This design was run with modified .lib files in place of the original ASAP7 PDK's. Gate delays, capacitances and power were changed (see the excerpt below), so these are not the results of the original ASAP7. The PDK's .lef, .gds and wire RC files are unchanged.

==> src/rtl/mult_share_arbiter.sv <==
// Round-robin front end that shares one pipelined multiplier among N_REQ requesters.
// Requester IDs travel alongside the multiplier pipeline so each product returns tagged.
module mult_share_arbiter #(
    parameter int N_REQ   = 4,
    parameter int IA_W    = 16,
    parameter int IB_W    = 16,
    parameter int STAGES  = 2,
    localparam int ID_W   = $clog2(N_REQ),
    localparam int MUL_W  = IA_W + IB_W
) (
    input  logic                    i_clk,
    input  logic                    i_rst,
    input  logic [N_REQ-1:0]        i_req_valid,
    input  logic [N_REQ*IA_W-1:0]   i_req_a,
    input  logic [N_REQ*IB_W-1:0]   i_req_b,
    output logic [N_REQ-1:0]        o_req_ready,
    output logic [IA_W-1:0]         o_mul_a,
    output logic [IB_W-1:0]         o_mul_b,
    output logic                    o_mul_en_ff,
    input  logic [MUL_W-1:0]        i_mul_prod,
    output logic                    o_rsp_valid,
    output logic [ID_W-1:0]         o_rsp_id,
    output logic [MUL_W-1:0]        o_rsp_prod,
    input  logic                    i_rsp_ready,
    output logic                    o_idle
);

    logic [STAGES-1:0] vld;
    logic [ID_W-1:0]   id_pipe [STAGES];
    logic [ID_W-1:0]   ptr;
    logic              en;
    logic              grant_found;
    logic [ID_W-1:0]   grant_id;

    // Modulo-N_REQ add; N_REQ need not be a power of two, so plain wrap of ID_W bits is not enough.
    function automatic logic [ID_W-1:0] wrap_add(input logic [ID_W-1:0] base, input int off);
        int sum;
        sum = int'(base) + off;
        if (sum >= N_REQ) begin
            sum = sum - N_REQ;
        end
        return ID_W'(sum);
    endfunction

    // The tag pipeline and the multiplier stall together only when the head response is blocked.
    assign en          = !vld[STAGES-1] || i_rsp_ready;
    assign o_mul_en_ff = en;

    always_comb begin
        grant_found = 1'b0;
        grant_id    = '0;
        for (int i = 0; i < N_REQ; i++) begin
            if (!grant_found && i_req_valid[wrap_add(ptr, i)]) begin
                grant_found = 1'b1;
                grant_id    = wrap_add(ptr, i);
            end
        end
    end

    // Zero operands when idle so the multiplier is fed zeros on bubble edges.
    always_comb begin
        o_req_ready = '0;
        o_mul_a     = '0;
        o_mul_b     = '0;
        if (grant_found) begin
            o_mul_a = i_req_a[int'(grant_id)*IA_W +: IA_W];
            o_mul_b = i_req_b[int'(grant_id)*IB_W +: IB_W];
            if (en) begin
                o_req_ready[grant_id] = 1'b1;
            end
        end
    end

    always_ff @(posedge i_clk) begin
        if (i_rst) begin
            vld <= '0;
            ptr <= '0;
            for (int s = 0; s < STAGES; s++) begin
                id_pipe[s] <= '0;
            end
        end else if (en) begin
            vld[0]     <= grant_found;
            id_pipe[0] <= grant_id;
            for (int s = 1; s < STAGES; s++) begin
                vld[s]     <= vld[s-1];
                id_pipe[s] <= id_pipe[s-1];
            end
            if (grant_found) begin
                ptr <= wrap_add(grant_id, 1);
            end
        end
    end

    assign o_rsp_valid = vld[STAGES-1];
    assign o_rsp_id    = id_pipe[STAGES-1];
    assign o_rsp_prod  = i_mul_prod;
    assign o_idle      = ~|vld;

endmodule

==> config.mk <==
export PLATFORM = asap7
export DESIGN_NAME = mult_share_arbiter
export DESIGN_NICKNAME = d
export VERILOG_FILES = /design/src/rtl/mult_share_arbiter.sv
export SDC_FILE = /design/constraint.sdc
export NUM_CORES = 1
export LEC_CHECK = 0
export BC_NLDM_LIB_FILES = /design/modified/asap7sc7p5t_AO_RVT_FF_nldm_211120.lib /design/modified/asap7sc7p5t_INVBUF_RVT_FF_nldm_220122.lib /design/modified/asap7sc7p5t_OA_RVT_FF_nldm_211120.lib /design/modified/asap7sc7p5t_SIMPLE_RVT_FF_nldm_211120.lib /design/modified/asap7sc7p5t_SEQ_RVT_FF_nldm_220123.lib
export BUFFER_PORTS_ARGS = -buffer_cell BUFx2_ASAP7_75t_R
export CAP_MARGIN = 5
export CORE_UTILIZATION = 39
export CORNER = BC
export CTS_CLUSTER_DIAMETER = 8
export DETAILED_ROUTE_END_ITERATION = 12
export GPL_ROUTABILITY_DRIVEN = 0
export PLACE_DENSITY = 0.84
export SLEW_MARGIN = 20
export SYNTH_ARGS = -nofsm -noshare
export SYNTH_HDL_FRONTEND = slang
export SYNTH_SLANG_ARGS = --single-unit
==> constraint.sdc <==
# times in ps, capacitances in fF
create_clock -name i_clk -period 360 [get_ports i_clk]
set_input_delay 72 -clock i_clk [delete_from_list [all_inputs] [get_ports i_clk]]
set_output_delay 72 -clock i_clk [all_outputs]
set_load 3 [all_outputs]
==> asap7_excerpts/config.mk <==
# From asap7/config.mk (excerpt)
# A value set with ?= is a default, which the design's own settings replace.
export DONT_USE_CELLS          = *x1p*_ASAP7* *xp*_ASAP7*
export DONT_USE_CELLS          += SDF* ICG*
export IO_PLACER_H             ?= M4
export IO_PLACER_V             ?= M5
export MIN_ROUTING_LAYER       ?= M2
export MIN_CLK_ROUTING_LAYER   ?= M4
export MAX_ROUTING_LAYER       ?= M7
==> asap7_excerpts/tech.lef <==
# From asap7/lef/asap7_tech_1x_201209.lef (excerpt)
LAYER M1
  TYPE ROUTING ;
  DIRECTION VERTICAL ;
  PITCH 0.036 ;
  WIDTH 0.018 ;
END M1
LAYER M2
  TYPE ROUTING ;
  DIRECTION HORIZONTAL ;
  WIDTH 0.018 ;
  PITCH 0.045 0.036 ;
END M2
LAYER M3
  TYPE ROUTING ;
  DIRECTION VERTICAL ;
  PITCH 0.036 ;
  WIDTH 0.018 ;
END M3
LAYER M4
  TYPE ROUTING ;
  DIRECTION HORIZONTAL ;
  PITCH 0.048 ;
  WIDTH 0.024 ;
END M4
LAYER M5
  TYPE ROUTING ;
  DIRECTION VERTICAL ;
  PITCH 0.048 ;
  WIDTH 0.024 ;
END M5
LAYER M6
  TYPE ROUTING ;
  DIRECTION HORIZONTAL ;
  PITCH 0.064 ;
  WIDTH 0.032 ;
END M6
LAYER M7
  TYPE ROUTING ;
  DIRECTION VERTICAL ;
  PITCH 0.064 ;
  WIDTH 0.032 ;
  TYPE ROUTING ;
  DIRECTION VERTICAL ;
END M7
# From asap7/lef/asap7sc7p5t_28_R_1x_220121a.lef (excerpt)
SITE asap7sc7p5t
  CLASS CORE ;
  SIZE 0.054 BY 0.270 ;
END asap7sc7p5t
==> asap7_excerpts/setRC.tcl <==
# From asap7/setRC.tcl (excerpt)
# Resistance in kohm and capacitance in fF, per um of wire. Final timing uses extracted values instead.
set_layer_rc -layer M2 -resistance 4.62311E-02 -capacitance 1.84542E-01
set_layer_rc -layer M3 -resistance 3.63251E-02 -capacitance 1.53955E-01
set_layer_rc -layer M4 -resistance 2.03083E-02 -capacitance 1.89434E-01
set_layer_rc -layer M5 -resistance 1.93005E-02 -capacitance 1.71593E-01
set_layer_rc -layer M6 -resistance 1.18619E-02 -capacitance 1.76146E-01
set_layer_rc -layer M7 -resistance 1.25311E-02 -capacitance 1.47030E-01
set_wire_rc -signal -resistance 3.23151E-02 -capacitance 1.73323E-01
set_wire_rc -clock -resistance 5.13971E-02 -capacitance 1.44549E-01
==> asap7_excerpts/modified/cells.lib <==
/* modified .lib: these are not the original PDK's values */
/* Excerpt of the modified library that the flow read. Cells: for some kinds of gate, the type with
   the most instances after synthesis of run 1. Some cells of the worst setup path after synthesis
   of run 1 are included. Delay tables are given for some arcs of that path, cut to the rows and
   columns near its slews and loads. Where several tables fit an arc's edges, the slowest sets its
   delay; tables that set no delay on this path are left out. The other tables are samples, cut to
   their first index points. All files have the units and conditions of the first. Other cells,
   attributes and tables are omitted. */
/* /design/modified/asap7sc7p5t_AO_RVT_FF_nldm_211120.lib (modified) */
library (asap7sc7p5t_AO_RVT_FF_nldm_211120) {
  delay_model : table_lookup;
  capacitive_load_unit (1,ff);
  leakage_power_unit : "1pW";
  time_unit : "1ps";
  voltage_unit : "1V";
  input_threshold_pct_fall : 50;
  input_threshold_pct_rise : 50;
  nom_voltage : 0.77;
  output_threshold_pct_fall : 50;
  output_threshold_pct_rise : 50;
  slew_lower_threshold_pct_fall : 10;
  slew_lower_threshold_pct_rise : 10;
  slew_upper_threshold_pct_fall : 90;
  slew_upper_threshold_pct_rise : 90;
  lu_table_template (delay_template_7x7_x1) {
    variable_1 : input_net_transition;
    variable_2 : total_output_net_capacitance;
  }
  power_lut_template (power_template_7x7_x1) {
    variable_1 : input_transition_time;
    variable_2 : total_output_net_capacitance;
  }
  cell (AO21x1_ASAP7_75t_R) {
    area : 0.08748;
    pin (Y) {
      direction : output;
      function : "(A1 * A2) + (B)";
      max_capacitance : 46.08;
      timing () {
        related_pin : "A2";
        timing_sense : positive_unate;
        timing_type : combinational;
        cell_fall (delay_template_7x7_x1) {
          index_1 ("20, 40, 80");
          index_2 ("0.72, 1.44, 2.88");
          values ( \
            "22.2134, 24.998, 29.8168", \
            "26.8863, 29.7508, 34.6182", \
            "33.6638, 36.6613, 41.6945" \
          );
        }
      }
    }
    pin (A1) {
      direction : input;
      capacitance : 0.682009;
      rise_capacitance : 0.682009;
      fall_capacitance : 0.672757;
    }
    pin (A2) {
      direction : input;
      capacitance : 0.69759;
      rise_capacitance : 0.69759;
      fall_capacitance : 0.697401;
    }
    pin (B) {
      direction : input;
      capacitance : 0.697909;
      rise_capacitance : 0.6895;
      fall_capacitance : 0.697909;
    }
  }
  cell (AO221x1_ASAP7_75t_R) {
    area : 0.1458;
    leakage_power () {
      value : 83.0685;
    }
    pin (Y) {
      direction : output;
      function : "(A1 * A2) + (B1 * B2) + (C)";
      max_capacitance : 46.08;
      timing () {
        related_pin : "B1";
        timing_sense : positive_unate;
        timing_type : combinational;
        when : "(A1 * !A2 * B2 * !C)";
        cell_fall (delay_template_7x7_x1) {
          index_1 ("5, 10");
          index_2 ("1.44, 2.88, 5.76");
          values ( \
            "27.3033, 32.7006, 42.0536", \
            "28.8646, 34.2542, 43.6293" \
          );
        }
      }
      internal_power () {
        related_pin : "C";
        when : "(!A1 * !A2 * !B1 * !B2)";
        rise_power (power_template_7x7_x1) {
          index_1 ("5, 10, 20");
          index_2 ("0.72, 1.44");
          values ( \
            "0.128828, 0.133988", \
            "0.125049, 0.129968", \
            "0.121113, 0.12331" \
          );
        }
      }
    }
    pin (A1) {
      direction : input;
      capacitance : 0.576838;
      rise_capacitance : 0.568568;
      fall_capacitance : 0.576838;
    }
    pin (A2) {
      direction : input;
      capacitance : 0.539233;
      rise_capacitance : 0.536105;
      fall_capacitance : 0.539233;
    }
    pin (B1) {
      direction : input;
      capacitance : 0.627479;
      rise_capacitance : 0.627463;
      fall_capacitance : 0.627479;
    }
    pin (B2) {
      direction : input;
      capacitance : 0.591345;
      rise_capacitance : 0.591345;
      fall_capacitance : 0.585762;
    }
    pin (C) {
      direction : input;
      capacitance : 0.587853;
      rise_capacitance : 0.579357;
      fall_capacitance : 0.587853;
    }
  }
  cell (AO22x1_ASAP7_75t_R) {
    area : 0.13122;
    pin (Y) {
      direction : output;
      function : "(A1 * A2) + (B1 * B2)";
      max_capacitance : 46.08;
      timing () {
        related_pin : "A2";
        timing_sense : positive_unate;
        timing_type : combinational;
        when : "(A1 * !B1 * B2)";
        cell_fall (delay_template_7x7_x1) {
          index_1 ("5, 10");
          index_2 ("0.72, 1.44");
          values ( \
            "22.417, 25.3973", \
            "23.8411, 26.8287" \
          );
        }
      }
    }
    pin (A1) {
      direction : input;
      capacitance : 0.456633;
      rise_capacitance : 0.456633;
      fall_capacitance : 0.456376;
    }
    pin (A2) {
      direction : input;
      capacitance : 0.496202;
      rise_capacitance : 0.490111;
      fall_capacitance : 0.496202;
    }
    pin (B1) {
      direction : input;
      capacitance : 0.483435;
      rise_capacitance : 0.483435;
      fall_capacitance : 0.477723;
    }
    pin (B2) {
      direction : input;
      capacitance : 0.512742;
      rise_capacitance : 0.512742;
      fall_capacitance : 0.512107;
    }
  }
}
/* /design/modified/asap7sc7p5t_INVBUF_RVT_FF_nldm_220122.lib (modified) */
library (asap7sc7p5t_INVBUF_RVT_FF_nldm_211120) {
  lu_table_template (delay_template_7x7_x1) {
    variable_1 : input_net_transition;
    variable_2 : total_output_net_capacitance;
  }
  power_lut_template (power_template_7x7_x1) {
    variable_1 : input_transition_time;
    variable_2 : total_output_net_capacitance;
  }
  cell (BUFx12f_ASAP7_75t_R) {
    area : 0.26244;
    pin (Y) {
      direction : output;
      function : "A";
      max_capacitance : 368.64;
      timing () {
        related_pin : "A";
        timing_sense : positive_unate;
        timing_type : combinational;
        cell_fall (delay_template_7x7_x1) {
          index_1 ("5, 10, 20");
          index_2 ("5.76, 11.52");
          values ( \
            "14.7024, 16.7987", \
            "16.6258, 18.7236", \
            "20.2376, 22.3517" \
          );
        }
      }
    }
    pin (A) {
      direction : input;
      capacitance : 2.62777;
      rise_capacitance : 2.62777;
      fall_capacitance : 2.62288;
    }
  }
  cell (BUFx2_ASAP7_75t_R) {
    area : 0.0729;
    leakage_power () {
      value : 100.025;
    }
    pin (Y) {
      direction : output;
      function : "A";
      max_capacitance : 92.16;
      internal_power () {
        related_pin : "A";
        rise_power (power_template_7x7_x1) {
          index_1 ("5, 10");
          index_2 ("1.44, 2.88, 5.76");
          values ( \
            "0.245585, 0.256792, 0.268687", \
            "0.238234, 0.247992, 0.259316" \
          );
        }
      }
    }
    pin (A) {
      direction : input;
      capacitance : 0.582812;
      rise_capacitance : 0.582812;
      fall_capacitance : 0.582473;
    }
  }
  cell (INVx1_ASAP7_75t_R) {
    area : 0.04374;
    leakage_power () {
      value : 26.7453;
    }
    pin (Y) {
      direction : output;
      function : "!A";
      max_capacitance : 46.08;
      timing () {
        related_pin : "A";
        timing_sense : negative_unate;
        timing_type : combinational;
        cell_rise (delay_template_7x7_x1) {
          index_1 ("5, 10, 20");
          index_2 ("0.72, 1.44");
          values ( \
            "6.69248, 9.2372", \
            "8.59699, 11.4041", \
            "11.2922, 15.021" \
          );
        }
      }
    }
    pin (A) {
      direction : input;
      capacitance : 0.861482;
      rise_capacitance : 0.861434;
      fall_capacitance : 0.861482;
    }
  }
}
/* /design/modified/asap7sc7p5t_OA_RVT_FF_nldm_211120.lib (modified) */
library (asap7sc7p5t_OA_RVT_FF_nldm_211120) {
  lu_table_template (delay_template_7x7_x1) {
    variable_1 : input_net_transition;
    variable_2 : total_output_net_capacitance;
  }
  cell (OA211x2_ASAP7_75t_R) {
    area : 0.11664;
    leakage_power () {
      value : 168.101;
    }
    pin (Y) {
      direction : output;
      function : "(A1 * B * C) + (A2 * B * C)";
      max_capacitance : 92.16;
      timing () {
        related_pin : "A1";
        timing_sense : positive_unate;
        timing_type : combinational;
        cell_rise (delay_template_7x7_x1) {
          index_1 ("5, 10, 20");
          index_2 ("1.44, 2.88, 5.76");
          values ( \
            "16.6487, 19.1294, 23.2265", \
            "17.8697, 20.268, 24.3849", \
            "20.2204, 22.677, 26.7783" \
          );
        }
      }
    }
    pin (A1) {
      direction : input;
      capacitance : 0.557401;
      rise_capacitance : 0.552738;
      fall_capacitance : 0.557401;
    }
    pin (A2) {
      direction : input;
      capacitance : 0.587532;
      rise_capacitance : 0.587169;
      fall_capacitance : 0.587532;
    }
    pin (B) {
      direction : input;
      capacitance : 0.450128;
      rise_capacitance : 0.450128;
      fall_capacitance : 0.4432;
    }
    pin (C) {
      direction : input;
      capacitance : 0.460679;
      rise_capacitance : 0.460679;
      fall_capacitance : 0.452316;
    }
  }
}
/* /design/modified/asap7sc7p5t_SIMPLE_RVT_FF_nldm_211120.lib (modified) */
library (asap7sc7p5t_SIMPLE_RVT_FF_nldm_250407) {
  lu_table_template (delay_template_7x7) {
    variable_1 : input_net_transition;
    variable_2 : total_output_net_capacitance;
  }
  power_lut_template (power_template_7x7) {
    variable_1 : input_transition_time;
    variable_2 : total_output_net_capacitance;
  }
  cell (AND3x1_ASAP7_75t_R) {
    area : 0.08748;
    cell_leakage_power : 110.265;
    leakage_power () {
      value : 110.265;
    }
    pin (Y) {
      direction : output;
      function : "(A * B * C)";
      max_capacitance : 46.08;
      timing () {
        related_pin : "A";
        timing_sense : positive_unate;
        timing_type : combinational;
        cell_rise (delay_template_7x7) {
          index_1 ("5, 10");
          index_2 ("0.72, 1.44");
          values ( \
            "12.1861, 14.1667", \
            "13.1577, 15.1272" \
          );
        }
      }
      internal_power () {
        related_pin : "C";
        rise_power (power_template_7x7) {
          index_1 ("5, 10");
          index_2 ("0.72, 1.44, 2.88");
          values ( \
            "0.239003, 0.245493, 0.253325", \
            "0.231955, 0.238376, 0.246232" \
          );
        }
      }
    }
    pin (A) {
      direction : input;
      capacitance : 0.816653;
      rise_capacitance : 0.815527;
      fall_capacitance : 0.816653;
    }
    pin (B) {
      direction : input;
      capacitance : 0.765559;
      rise_capacitance : 0.765559;
      fall_capacitance : 0.751595;
    }
    pin (C) {
      direction : input;
      capacitance : 0.806771;
      rise_capacitance : 0.806771;
      fall_capacitance : 0.791848;
    }
  }
  cell (NAND2x1_ASAP7_75t_R) {
    area : 0.08748;
    cell_leakage_power : 63.5298;
    leakage_power () {
      value : 63.5298;
    }
    pin (Y) {
      direction : output;
      function : "(!A) + (!B)";
      max_capacitance : 46.08;
      timing () {
        related_pin : "A";
        timing_sense : negative_unate;
        timing_type : combinational;
        cell_rise (delay_template_7x7) {
          index_1 ("5, 10");
          index_2 ("0.72, 1.44");
          values ( \
            "9.15083, 11.5135", \
            "11.0849, 13.4617" \
          );
        }
      }
    }
    pin (A) {
      direction : input;
      capacitance : 1.10056;
      rise_capacitance : 1.10056;
      fall_capacitance : 1.06622;
    }
    pin (B) {
      direction : input;
      capacitance : 1.10216;
      rise_capacitance : 1.10052;
      fall_capacitance : 1.10216;
    }
  }
  cell (NOR2x1_ASAP7_75t_R) {
    area : 0.08748;
    cell_leakage_power : 65.1395;
    leakage_power () {
      value : 65.1395;
    }
    pin (Y) {
      direction : output;
      function : "(!A * !B)";
      max_capacitance : 46.08;
      timing () {
        related_pin : "A";
        timing_sense : negative_unate;
        timing_type : combinational;
        cell_rise (delay_template_7x7) {
          index_1 ("5, 10");
          index_2 ("0.72, 1.44");
          values ( \
            "9.06105, 11.5838", \
            "10.6886, 13.2919" \
          );
        }
      }
    }
    pin (A) {
      direction : input;
      capacitance : 1.50343;
      rise_capacitance : 1.4528;
      fall_capacitance : 1.50343;
    }
    pin (B) {
      direction : input;
      capacitance : 1.52378;
      rise_capacitance : 1.52378;
      fall_capacitance : 1.52108;
    }
  }
  cell (OR3x1_ASAP7_75t_R) {
    area : 0.08748;
    cell_leakage_power : 110.666;
    leakage_power () {
      value : 110.666;
    }
    pin (Y) {
      direction : output;
      function : "(A) + (B) + (C)";
      max_capacitance : 46.08;
      timing () {
        related_pin : "A";
        timing_sense : positive_unate;
        timing_type : combinational;
        cell_rise (delay_template_7x7) {
          index_1 ("5, 10");
          index_2 ("0.72, 1.44, 2.88");
          values ( \
            "10.9841, 13.2727, 17.5624", \
            "12.5314, 14.8229, 19.1209" \
          );
        }
      }
    }
    pin (A) {
      direction : input;
      capacitance : 0.908636;
      rise_capacitance : 0.908636;
      fall_capacitance : 0.906929;
    }
    pin (B) {
      direction : input;
      capacitance : 0.85233;
      rise_capacitance : 0.836029;
      fall_capacitance : 0.85233;
    }
    pin (C) {
      direction : input;
      capacitance : 0.898313;
      rise_capacitance : 0.880097;
      fall_capacitance : 0.898313;
    }
  }
}
/* /design/modified/asap7sc7p5t_SEQ_RVT_FF_nldm_220123.lib (modified) */
library (asap7sc7p5t_SEQ_RVT_FF_nldm_220123) {
  lu_table_template (delay_template_7x7) {
    variable_1 : input_net_transition;
    variable_2 : total_output_net_capacitance;
  }
  cell (DFFHQNx1_ASAP7_75t_R) {
    area : 0.2916;
    leakage_power () {
      value : 191.386;
    }
    pin (QN) {
      direction : output;
      function : "IQN";
      max_capacitance : 46.08;
      timing () {
        related_pin : "CLK";
        timing_sense : non_unate;
        timing_type : rising_edge;
        cell_rise (delay_template_7x7) {
          index_1 ("5, 10, 20");
          index_2 ("0.72, 1.44");
          values ( \
            "41.5185, 45.616", \
            "43.4532, 47.5017", \
            "46.6068, 50.7067" \
          );
        }
      }
    }
    pin (CLK) {
      direction : input;
      capacitance : 0.51679;
      rise_capacitance : 0.512275;
      fall_capacitance : 0.51679;
    }
    pin (D) {
      direction : input;
      capacitance : 0.615136;
      rise_capacitance : 0.615136;
      fall_capacitance : 0.613063;
    }
    ff (IQN,IQNN) {
      clocked_on : "CLK";
      next_state : "!D";
    }
  }
}
# results with the modified .lib
# Use of the excerpt's cells after synthesis of run 1
[synth_cell_usage] cell="BUFx2" n=66 area_um2=4.811
[synth_cell_usage] cell="AND3x1" n=37 area_um2=3.237
[synth_cell_usage] cell="AO221x1" n=33 area_um2=4.811
[synth_cell_usage] cell="AO22x1" n=27 area_um2=3.543
[synth_cell_usage] cell="DFFHQNx1" n=8 area_um2=2.333
[synth_cell_usage] cell="AO21x1" n=8 area_um2=0.700
[synth_cell_usage] cell="INVx1" n=8 area_um2=0.350
[synth_cell_usage] cell="NAND2x1" n=6 area_um2=0.525
[synth_cell_usage] cell="OA211x2" n=4 area_um2=0.467
[synth_cell_usage] cell="NOR2x1" n=2 area_um2=0.175
[synth_cell_usage] cell="OR3x1" n=2 area_um2=0.175
[synth_cell_usage] cell="BUFx12f" n=1 area_um2=0.262
[synth_cell_usage] cell="other types (14)" n=89 area_um2=8.967
[synth_cell_usage] cell="total" n=291 area_um2=30.356

# Slew, load and delay along the worst setup path after synthesis of run 1
# Ideal clock, no wire load.
[synth_path_start] path_kind="in2out" port_arrival_ps=72.0
[synth_path_arcs] cell="BUFx2" arc="A -> Y" edge_in_out="fall -> fall" in_slew_ps=0.0 fanout=7 output_load_fF=5.71 arc_delay_ps=21.3
[synth_path_arcs] cell="AO21x1" arc="A2 -> Y" edge_in_out="fall -> fall" in_slew_ps=20.6 fanout=1 output_load_fF=0.54 arc_delay_ps=21.6
[synth_path_arcs] cell="AO221x1" arc="A2 -> Y" edge_in_out="fall -> fall" in_slew_ps=8.4 fanout=3 output_load_fF=2.51 arc_delay_ps=35.0
[synth_path_arcs] cell="BUFx6f" arc="A -> Y" edge_in_out="fall -> fall" in_slew_ps=22.4 fanout=10 output_load_fF=7.70 arc_delay_ps=23.5
[synth_path_arcs] cell="BUFx12f" arc="A -> Y" edge_in_out="fall -> fall" in_slew_ps=12.4 fanout=10 output_load_fF=7.01 arc_delay_ps=18.0
[synth_path_arcs] cell="AO22x1" arc="A2 -> Y" edge_in_out="fall -> fall" in_slew_ps=8.6 fanout=1 output_load_fF=0.63 arc_delay_ps=23.1
[synth_path_arcs] cell="AO221x1" arc="B1 -> Y" edge_in_out="fall -> fall" in_slew_ps=9.9 fanout=1 output_load_fF=3.00 arc_delay_ps=34.6
[synth_path_end] arrival_ps=249.0 t_required_ps=288.0 path_slack_ps=39.0

# results with the modified .lib
==> run_results.csv, run 1 <==
group,metric,value,unit
cts,clockBufferDepth,2,
logic_synthesis,synth_xor_area_share,0,%
logic_synthesis,synth_comb_area_leader,"compound AO/OA/AOI/OAI gates",
sta,report.final.setup_viol,4,
sta,slew-limit-headroom,74.3,%
detailed_routing,vias,3578,
placement,dp.cells,469,
logic_synthesis,yosys_register_bits,8,
detailed_routing,postRouteWirelength,1080,µm
pwr,clkPwrFrac,6.1,%
cells_and_area,seq_area,2.35,µm²
pwr,p_leak,0.0334,µW
detailed_routing,viasPerCell,7.55,
logic_synthesis,syn_inst,291,
cts,cts_buffers,3,
detailed_routing,drtIter0Drc,106,
grt,grt_pass1_wl,1540,µm
grt,globalRoute.totalOverflow,0,
grt,grt_max_degree,43,
min_path,min_path_type,"register to register",
worst_setup_path,path_class,"register to primary output",
cells_and_area,fill_cells,420,
die,core,75.6,µm²
logic_synthesis,syn_avg_cell_area,0.104,µm²
sta,setup_tns,-2.87,ps
worst_setup_path,r2r-start,"ptr[1]$_SDFFE_PP0P_",
pwr,p_sw,183,µW
cells_and_area,antennaDiodeCount,0,
die,ios,240,
outcome,status,"finished with violations",
cts,ctsHoldBuffers,0,
sta,whs,52.2,ps
die,die_h,10.8,µm
pwr,combinationalPowerShare,83.1,%
sta,post-route-min-period,361,ps
sta,finalCritPeriodShare,100,%
grt,grtUsageTotal,10.1,%
die,dieWidth,10.8,µm
logic_synthesis,synth_area,30.4,µm²
sta,fmaxAchievable,2770,MHz
worst_setup_path,worstPathMaxFanout,24,
logic_synthesis,ys_types,26,
cells_and_area,final_cell_count_no_fill,474,
detailed_routing,first_pass_iters,5,
cells_and_area,multi_input_area,22.2,µm²
cts,insertion_delay,34,ps
worst_setup_path,end_kind,"primary output",
sta,worstMarginPinSlew,82.2,ps
logic_synthesis,synth_seq_area_share,7.68,%
detailed_routing,drtAntennaViolNets,0,
logic_synthesis,syn_nets,458,
sta,finClkSkew,1.57,ps
sta,setup_slack,-0.940,ps
placement,hpwlAfterDp,837,µm
sta,hold_violations,0,
detailed_routing,post-route-drc-count,0,
logic_synthesis,synthAdderAreaFrac,0,%
cts,clk_pin_slew,14,ps
grt,grt_pass1_vias,3425,
cts,htree_levels,1,
pwr,p_per_area,9440,nW/µm²
detailed_routing,avgRoutedWirePerCell,2.27,µm
sta,grt_setup_unrepaired,"true",
cts,clkSinkCount,8,
cells_and_area,nNetsFinal,579,
worst_setup_path,cp-start-kind,"register",
pwr,p_int,206,µW
cells_and_area,layout-drive-gt1-share,59.5,%
pwr,switching_share,47.0,%
placement,portBuffers,175,
sta,final_max_slew_viol_count,0,
die,start_util,40.2,%
cts,cts_tree,"done",
die,die_area,117,µm²
logic_synthesis,synth-compound-area-share,36.3,%
cells_and_area,synthToLayoutAreaGrowth,35.6,%
worst_setup_path,cp-startpoint,"ptr[1]$_SDFFE_PP0P_",
pwr,peakVddDrop,1.78,mV
worst_setup_path,cp.arrival,289,ps
logic_synthesis,yosysWarnings,1,
min_path,hold_start,"vld[0]$_SDFFE_PP0P_",
cts,cts_setup_buffers,0,
cts,root_buffer,"BUFx2",
cells_and_area,post-route-util,54.5,%
worst_setup_path,worst_ep_required_time,288,ps
logic_synthesis,synth_simple_gate_area_share,36.1,%
die,rows,32,
pwr,pwr-share-seq,10.8,%
outcome,violations,"negative setup slack",
run,maxCapViolCount,0,
kinds of logic (layout without fill, tap and decap cells):
family                 count (synthesis)  count (layout)
flip-flops                             8               8
AO/OA/AOI/OAI                         84              86
buffers and inverters                 81             198
AND/OR/NAND/NOR                      118             118
repair_timing:
action | 4_1_cts | 5_1_grt
setup endpoints to repair | 29 | 32
resized for setup | 1 | 5
pin swaps | 0 | 1
gates cloned | 0 | 2
power groups by stage:
stage | combinational, µW | sequential [µW] | clock [µW]
finish | 323 | 42.1 | 23.5
global route | 334 | 42.3 | 24.9
CTS | 317 | 42.1 | 23.5
detailed placement | 317 | 42.7 | 0
global placement | 314 | 42.7 | 0
floorplan | 246 | 41.2 | 0
state kept, by name, summed over array words and instances, names as in the netlist:
name and cells:
id_pipe 4, ptr 2, vld 2
per-layer routing:
layer / share of wire (%) / global-route usage (%) / vias to the layer above / routed length (µm)
M6: 0.56 / 1.03 / 0 / 6
M3: 40 / 17.9 / 365 / 435
M5: 12 / 6.30 / 22 / 130
M2: 30 / 20.6 / 1703 / 326
M4: 16 / 4.21 / 159 / 175
M7: 0 / 0 / - / 0
M1: - / - / 1329 / -
through the flow:
| stage | setup WS (ps) | power, µW | instance area (µm²) |
|---|---|---|---|
| floorplan | 39.0 | 287 | 30.4 |
| global placement | 17.7 | 357 | 40.6 |
| detailed placement | 16.6 | 359 | 40.6 |
| CTS | 3.26 | 383 | 40.9 |
| global route | -8.92 | 401 | 41.2 |
| finish | -0.940 | 389 | 41.2 |
cells in the mapped netlist:
cell type	count	area, µm²
OR4x1	1	0.102
DFFHQNx1	8	2.33
OR3x1	2	0.175
AO21x1	8	0.700
AND2x2	34	2.97
AO221x1	33	4.81
OR2x2	1	0.0875
INVx1	8	0.350
AO22x1	27	3.54
BUFx6f	2	0.292
OA21x2	3	0.306
AND2x4	1	0.146
BUFx3	3	0.262
AOI21x1	3	0.350
AND4x1	32	3.27
NOR3x1	1	0.160
AO22x2	5	0.729
OAI21x1	1	0.117
NAND2x1	6	0.525
NOR2x1	2	0.175
OA211x2	4	0.467
AND4x2	1	0.117
BUFx12f	1	0.262
AND3x1	37	3.24
BUFx2	66	4.81
INVx2	1	0.0583
critical path, cell delays in order, from the launching register on:
cell and delay, ps:
DFFHQNx2 64, INVx2 17, AO21x1 24, AO221x2 37, BUFx6f 26, AO22x1 31
AO221x1 26, BUFx2 22
final timing paths:
kind	endpoint	cells past startpoint	slack, ps
setup / recovery	o_mul_b[2]	7	-0.9
hold / removal	vld[1]$_SDFFE_PP0P_	1	52
setup reg to reg	ptr[0]$_SDFFE_PP0P_	6	140
hold reg to reg	vld[1]$_SDFFE_PP0P_	1	52
placed cells by master, fill, tap and decap left out:
cell / instances
BUFx2: 173
AND3x1: 37
AND2x2: 34
AND4x1: 32
AO221x1: 32
AO22x1: 27
BUFx3: 11
INVx1: 8
AO21x1: 8
DFFHQNx1: 7
NAND2x1: 6
OA211x2: 5
AO22x2: 5
BUFx6f: 5
OA21x2: 4
AOI21x1: 3
OR3x1: 2
NOR2x1: 2
OR2x2: 1
INVx2: 1
AND2x4: 1
OAI21x1: 1
OR4x2: 1
AO221x2: 1
AND4x2: 1
NOR3x1: 1
DFFHQNx2: 1
cell type report:
class	instances	share of cell area (%)
clock buffer	3	0.531
tap	64	4.53
multi-input combinational	204	54.0
sequential	8	5.70
timing repair buffer	186	34.2
inverter	9	0.992
No activity file was read; power rests on OpenSTA's default activity.
==> run 2, diff against run 1 <==
--- a/config.mk
+++ b/config.mk
@@ -13,6 +13,7 @@
 export CTS_CLUSTER_DIAMETER = 8
 export DETAILED_ROUTE_END_ITERATION = 12
 export GPL_ROUTABILITY_DRIVEN = 0
+export GPL_TIMING_DRIVEN = 0
 export PLACE_DENSITY = 0.84
 export SLEW_MARGIN = 20
 export SYNTH_ARGS = -nofsm -noshare
==> constraint.sdc (replaced) <==
# times in ps, capacitances in fF
create_clock -name i_clk -period 360 [get_ports i_clk]
set_input_delay 36 -clock i_clk [delete_from_list [all_inputs] [get_ports i_clk]]
set_output_delay 36 -clock i_clk [all_outputs]
set_load 3 [all_outputs]
# results with the modified .lib
==> run_results.csv, run 2 (synthesis gave the netlist of run 1 again) <==
group,metric,value,unit
cells_and_area,multi_input_area,22.0,µm²
cts,cts_tree,"done",
cells_and_area,synthToLayoutAreaGrowth,56.1,%
placement,hpwlAfterDp,1020,µm
worst_setup_path,worstPathMaxFanout,10,
cts,clkSinkCount,8,
detailed_routing,vias,3967,
detailed_routing,first_pass_iters,3,
die,dieWidth,10.8,µm
cts,root_buffer,"BUFx2",
sta,finClkSkew,1.88,ps
cells_and_area,nNetsFinal,668,
sta,finalCritPeriodShare,91.8,%
pwr,peakVddDrop,1.79,mV
cells_and_area,largest_reg_flops,4,
min_path,min_path_type,"primary input to register",
cts,ctsHoldBuffers,0,
sta,report.final.setup_viol,0,
placement,place_area,47.2,µm²
detailed_routing,postRouteWirelength,1210,µm
cts,htree_levels,1,
pwr,p_per_area,9000,nW/µm²
detailed_routing,drtAntennaViolNets,0,
detailed_routing,avgRoutedWirePerCell,2.15,µm
cells_and_area,post-route-util,62.7,%
worst_setup_path,cp-start-kind,"register",
cells_and_area,antennaDiodeCount,0,
cells_and_area,seq_area,2.33,µm²
cells_and_area,layout_commonest_cell,"BUFx2",
sta,worstMarginPinSlew,42.1,ps
cts,cts_resized,0,
worst_setup_path,cp.arrival,294,ps
sta,fmaxAchievable,3030,MHz
die,rows,32,
cts,cts_buffers,3,
sta,grt_setup_unrepaired,"false",
grt,grt_pass1_vias,4018,
sta,hold_violations,0,
cells_and_area,layout-drive-gt1-share,66.1,%
cts,clockBufferDepth,2,
detailed_routing,post-route-drc-count,0,
die,die_area,117,µm²
sta,setup_tns,0,ps
placement,portBuffers,205,
grt,grt_pass1_wl,1770,µm
die,die_h,10.8,µm
worst_setup_path,worst_ep_required_time,324,ps
grt,grt_max_degree,11,
detailed_routing,viasPerCell,7.05,
cts,insertion_delay,34,ps
die,start_util,40.2,%
cells_and_area,fill_cells,469,
outcome,status,"finished, final reports clean",
cts,clk_pin_slew,14,ps
sta,slew-limit-headroom,86.8,%
cts,cts_setup_buffers,0,
sta,post-route-min-period,330,ps
cells_and_area,fin_area,47.4,µm²
pwr,p_leak,0.0377,µW
cells_and_area,regMostFlops,"id_pipe",
detailed_routing,drtIter0Drc,56,
die,ios,240,
pwr,p_total,427,µW
worst_setup_path,path_class,"register to primary output",
worst_setup_path,end_kind,"primary output",
grt,globalRoute.totalOverflow,0,
die,core,75.6,µm²
sta,final_max_slew_viol_count,0,
cells_and_area,largestRegisters,"id_pipe (4), ptr (2), vld (2)",
run,maxCapViolCount,0,
grt,grtUsageTotal,11.7,%
cells_and_area,mostFrequentLayoutCells,"274 x BUFx2, 37 x AND3x1, 34 x AND2x2, 33 x AO221x1, 32 x AND4x1",
[run 2: changes by cell type in the layout (fill, tap and decap cells not counted)]
cell	change
AO221x1	+1
AO221x2	-1
BUFx12f	+1
BUFx2	+101
BUFx3	-8
BUFx6f	-3
DFFHQNx1	+1
DFFHQNx2	-1
OA211x2	-1
OA21x2	-1
OR4x1	+1
OR4x2	-1
[run 2: final cells by class]
cell class              instances  area share, %
flip-flops and latches          8           4.92
repair buffers                205           31.5
multi-input cells             202           46.4
well taps                      64           3.94
clock buffers                   3          0.462
inverters                       9          0.862
plain buffers                  72           11.9
[run 2: report_power, final]
group | switching [µW] | total (µW) | internal (µW)
Combinational | 183 | 363 | 180
Sequential | 3.06 | 40.6 | 37.6
Clock | 11.2 | 23.3 | 12.1
[run 2: path summary, 6_finish.rpt]
| path | start | end | slack (ps) | depth (start not counted) |
|---|---|---|---|---|
| worst max-delay path | ptr[1]$_SDFFE_PP0P_ | o_mul_b[8] | 30 | 9 |
| worst max register to register | ptr[1]$_SDFFE_PP0P_ | ptr[0]$_SDFFE_PP0P_ | 118 | 7 |
| worst min register to register | vld[0]$_SDFFE_PP0P_ | vld[1]$_SDFFE_PP0P_ | 51 | 1 |
| worst min-delay path | i_rst | vld[1]$_SDFFE_PP0P_ | 17 | 2 |
[run 2: critical path, stage by stage (launching register included)]
cell      delay, ps
DFFHQNx1         48
BUFx6f           22
INVx2            12
AO21x1           22
AO221x1          34
BUFx6f           25
BUFx12f          19
AO22x2           24
AO221x1          27
BUFx2            23
[run 2: metal layers]
metal  up-vias  GRT usage, %  part of all wire, %  routed length (µm)
M6           0             0                    0                   0
M5           0          7.70                   13                 161
M2        1906          24.9                   31                 379
M3         398          21.3                   40                 480
M7           -             0                    0                   0
M4         161          3.67                   15                 185
M1        1502             -                    -                   -
[run 2: stage by stage]
step	hold slack (ps)	cells	worst slack, ps
after global placement	50.2	560	71.8
after global routing	17.3	563	20.5
after CTS	16.9	563	31.7
after floorplan	45.4	291	95.2
after detailed placement	50.9	560	70.1
final	16.9	563	29.6
==> run 3, diff against run 2 <==
--- a/config.mk
+++ b/config.mk
@@ -8,6 +8,7 @@
 export BC_NLDM_LIB_FILES = /design/modified/asap7sc7p5t_AO_RVT_FF_nldm_211120.lib /design/modified/asap7sc7p5t_INVBUF_RVT_FF_nldm_220122.lib /design/modified/asap7sc7p5t_OA_RVT_FF_nldm_211120.lib /design/modified/asap7sc7p5t_SIMPLE_RVT_FF_nldm_211120.lib /design/modified/asap7sc7p5t_SEQ_RVT_FF_nldm_220123.lib
 export BUFFER_PORTS_ARGS = -buffer_cell BUFx2_ASAP7_75t_R
 export CAP_MARGIN = 5
+export CORE_MARGIN = 1.5
 export CORE_UTILIZATION = 39
 export CORNER = BC
 export CTS_CLUSTER_DIAMETER = 8
# results with the modified .lib
==> run_results.csv, run 3 (synthesis gave the netlist of run 1 again) <==
group,metric,value,unit
sta,report.final.setup_viol,0,
sta,fmaxAchievable,3030,MHz
cts,cts_setup_buffers,0,
cells_and_area,layout-drive-gt1-share,66.1,%
placement,dp.cells,560,
sta,grt_setup_unrepaired,"false",
cts,clk_pin_slew,14,ps
detailed_routing,post-route-drc-count,0,
worst_setup_path,worst_ep_required_time,324,ps
cells_and_area,largest_reg_flops,4,
min_path,min_path_type,"primary input to register",
cells_and_area,synthToLayoutAreaGrowth,56.1,%
min_path,min_path_cells,2,
worst_setup_path,path_buf_inv,5,
cells_and_area,largestRegisters,"id_pipe (4), ptr (2), vld (2)",
worst_setup_path,worst-r2r-setup-slack,117,ps
pwr,p_total,427,µW
grt,grt_max_degree,11,
detailed_routing,drtIter0Drc,137,
die,die_area,140,µm²
cells_and_area,post-route-util,62.3,%
sta,setup_tns,0,ps
worst_setup_path,path_class,"register to primary output",
worst_setup_path,slowest_delay,48,ps
worst_setup_path,cp-start-kind,"register",
cts,ctsHoldBuffers,0,
min_path,worst_hold_path.endpoint,"id_pipe[0][0]$_SDFFCE_PN0P_",
worst_setup_path,end_kind,"primary output",
sta,finalCritPeriodShare,91.8,%
cts,root_buffer,"BUFx2",
detailed_routing,drtAntennaViolNets,0,
die,rows,32,
cells_and_area,mostFrequentLayoutCells,"274 x BUFx2, 37 x AND3x1, 34 x AND2x2, 33 x AO221x1, 32 x AND4x1",
detailed_routing,postRouteWirelength,1280,µm
cts,clkSinkCount,8,
cells_and_area,final_cell_count_no_fill,563,
worst_setup_path,cp.arrival,294,ps
cts,cts_tree,"done",
cts,clockBufferDepth,2,
worst_setup_path,r2r-start,"ptr[1]$_SDFFE_PP0P_",
detailed_routing,viasPerCell,7.06,
detailed_routing,first_pass_iters,4,
die,core,76.0,µm²
sta,final_max_slew_viol_count,0,
die,ios,240,
worst_setup_path,worstPathMaxFanout,10,
worst_setup_path,slowest_stage,"DFFHQNx1",
grt,grt_pass1_vias,3889,
worst_setup_path,crit_family,"compound AO/OA/AOI/OAI gates",
detailed_routing,vias,3973,
pwr,p_per_area,9020,nW/µm²
outcome,status,"finished, final reports clean",
worst_setup_path,reg2regPathDepth,7,
sta,hold_violations,0,
cells_and_area,antennaDiodeCount,0,
die,start_util,39.9,%
cts,cts_buffers,3,
grt,grt_pass1_wl,1900,µm
grt,grtUsageTotal,10.6,%
detailed_routing,wl_m4,176,µm
die,dieWidth,11.8,µm
placement,hpwlAfterDp,1100,µm
placement,portBuffers,205,
pwr,peakVddDrop,1.94,mV
cts,insertion_delay,34,ps
cts,htree_levels,1,
detailed_routing,avgRoutedWirePerCell,2.28,µm
detailed_routing,m2_length,395,µm
detailed_routing,route.m3.wl,530,µm
worst_setup_path,path_cells,"BUFx6f, INVx2, AO21x1, AO221x1, BUFx6f, BUFx12f, AO22x2, AO221x1, BUFx2",
sta,post-route-min-period,330,ps
sta,worstMarginPinSlew,43.0,ps
sta,finClkSkew,2.14,ps
min_path,hold_start,"i_rst",
worst_setup_path,reg2reg_to,"ptr[0]$_SDFFE_PP0P_",
cells_and_area,nNetsFinal,668,
cells_and_area,layout_commonest_cell,"BUFx2",
sta,slew-limit-headroom,86.6,%
cts,cts_resized,0,
grt,globalRoute.totalOverflow,0,
cells_and_area,regMostFlops,"id_pipe",
run,maxCapViolCount,0,
pwr,p_leak,0.0377,µW
die,die_h,11.8,µm
## run 3: how the worst max path moves through the flow
stage,from,to,cells past startpoint
floorplan,ptr[1]$_SDFFE_PP0P_,o_mul_b[7],8
global placement,ptr[1]$_SDFFE_PP0P_,o_mul_b[9],9
detailed placement,i_req_valid[0],o_mul_b[5],8
CTS,ptr[1]$_SDFFE_PP0P_,o_mul_b[9],9
global route,ptr[1]$_SDFFE_PP0P_,o_mul_b[9],9
finish,ptr[1]$_SDFFE_PP0P_,o_mul_b[9],9
## run 3: layer usage
layer / GRT usage, % / share of wire, % / vias to the layer above
M1: - / - / 1502
M2: 21.0 / 31 / 1904
M3: 18.8 / 41 / 405
M4: 4.95 / 14 / 162
M5: 7.69 / 14 / 0
M6: 0 / 0 / 0
M7: 0 / 0 / -
## run 3: layout make-up
type / count / area, µm²
Inverter: 9 / 0.408
Fill cell: 463 / 28.7
Timing Repair Buffer: 205 / 14.9
Sequential cell: 8 / 2.33
Multi-Input combinational cell: 202 / 22.0
Clock buffer: 3 / 0.219
Tap cell: 64 / 1.87
Buffer: 72 / 5.63
## run 3: where the power goes
group          switching [µW]  total [µW]  internal (µW)  leakage (µW)
Clock                    11.5        23.6           12.1      0.000150
Sequential               3.03        40.6           37.5       0.00162
Combinational             183         363            180        0.0359
## run 3: stage by stage
| stage | cell area (µm²) | setup WS (ps) | hold slack, ps |
|---|---|---|---|
| global placement | 47.2 | 73.2 | 50.2 |
| global route | 47.4 | 22.0 | 16.9 |
| floorplan | 30.4 | 95.2 | 45.4 |
| finish | 47.4 | 29.6 | 17.7 |
| CTS | 47.4 | 33.0 | 17.3 |
| detailed placement | 47.2 | 71.7 | 52.1 |
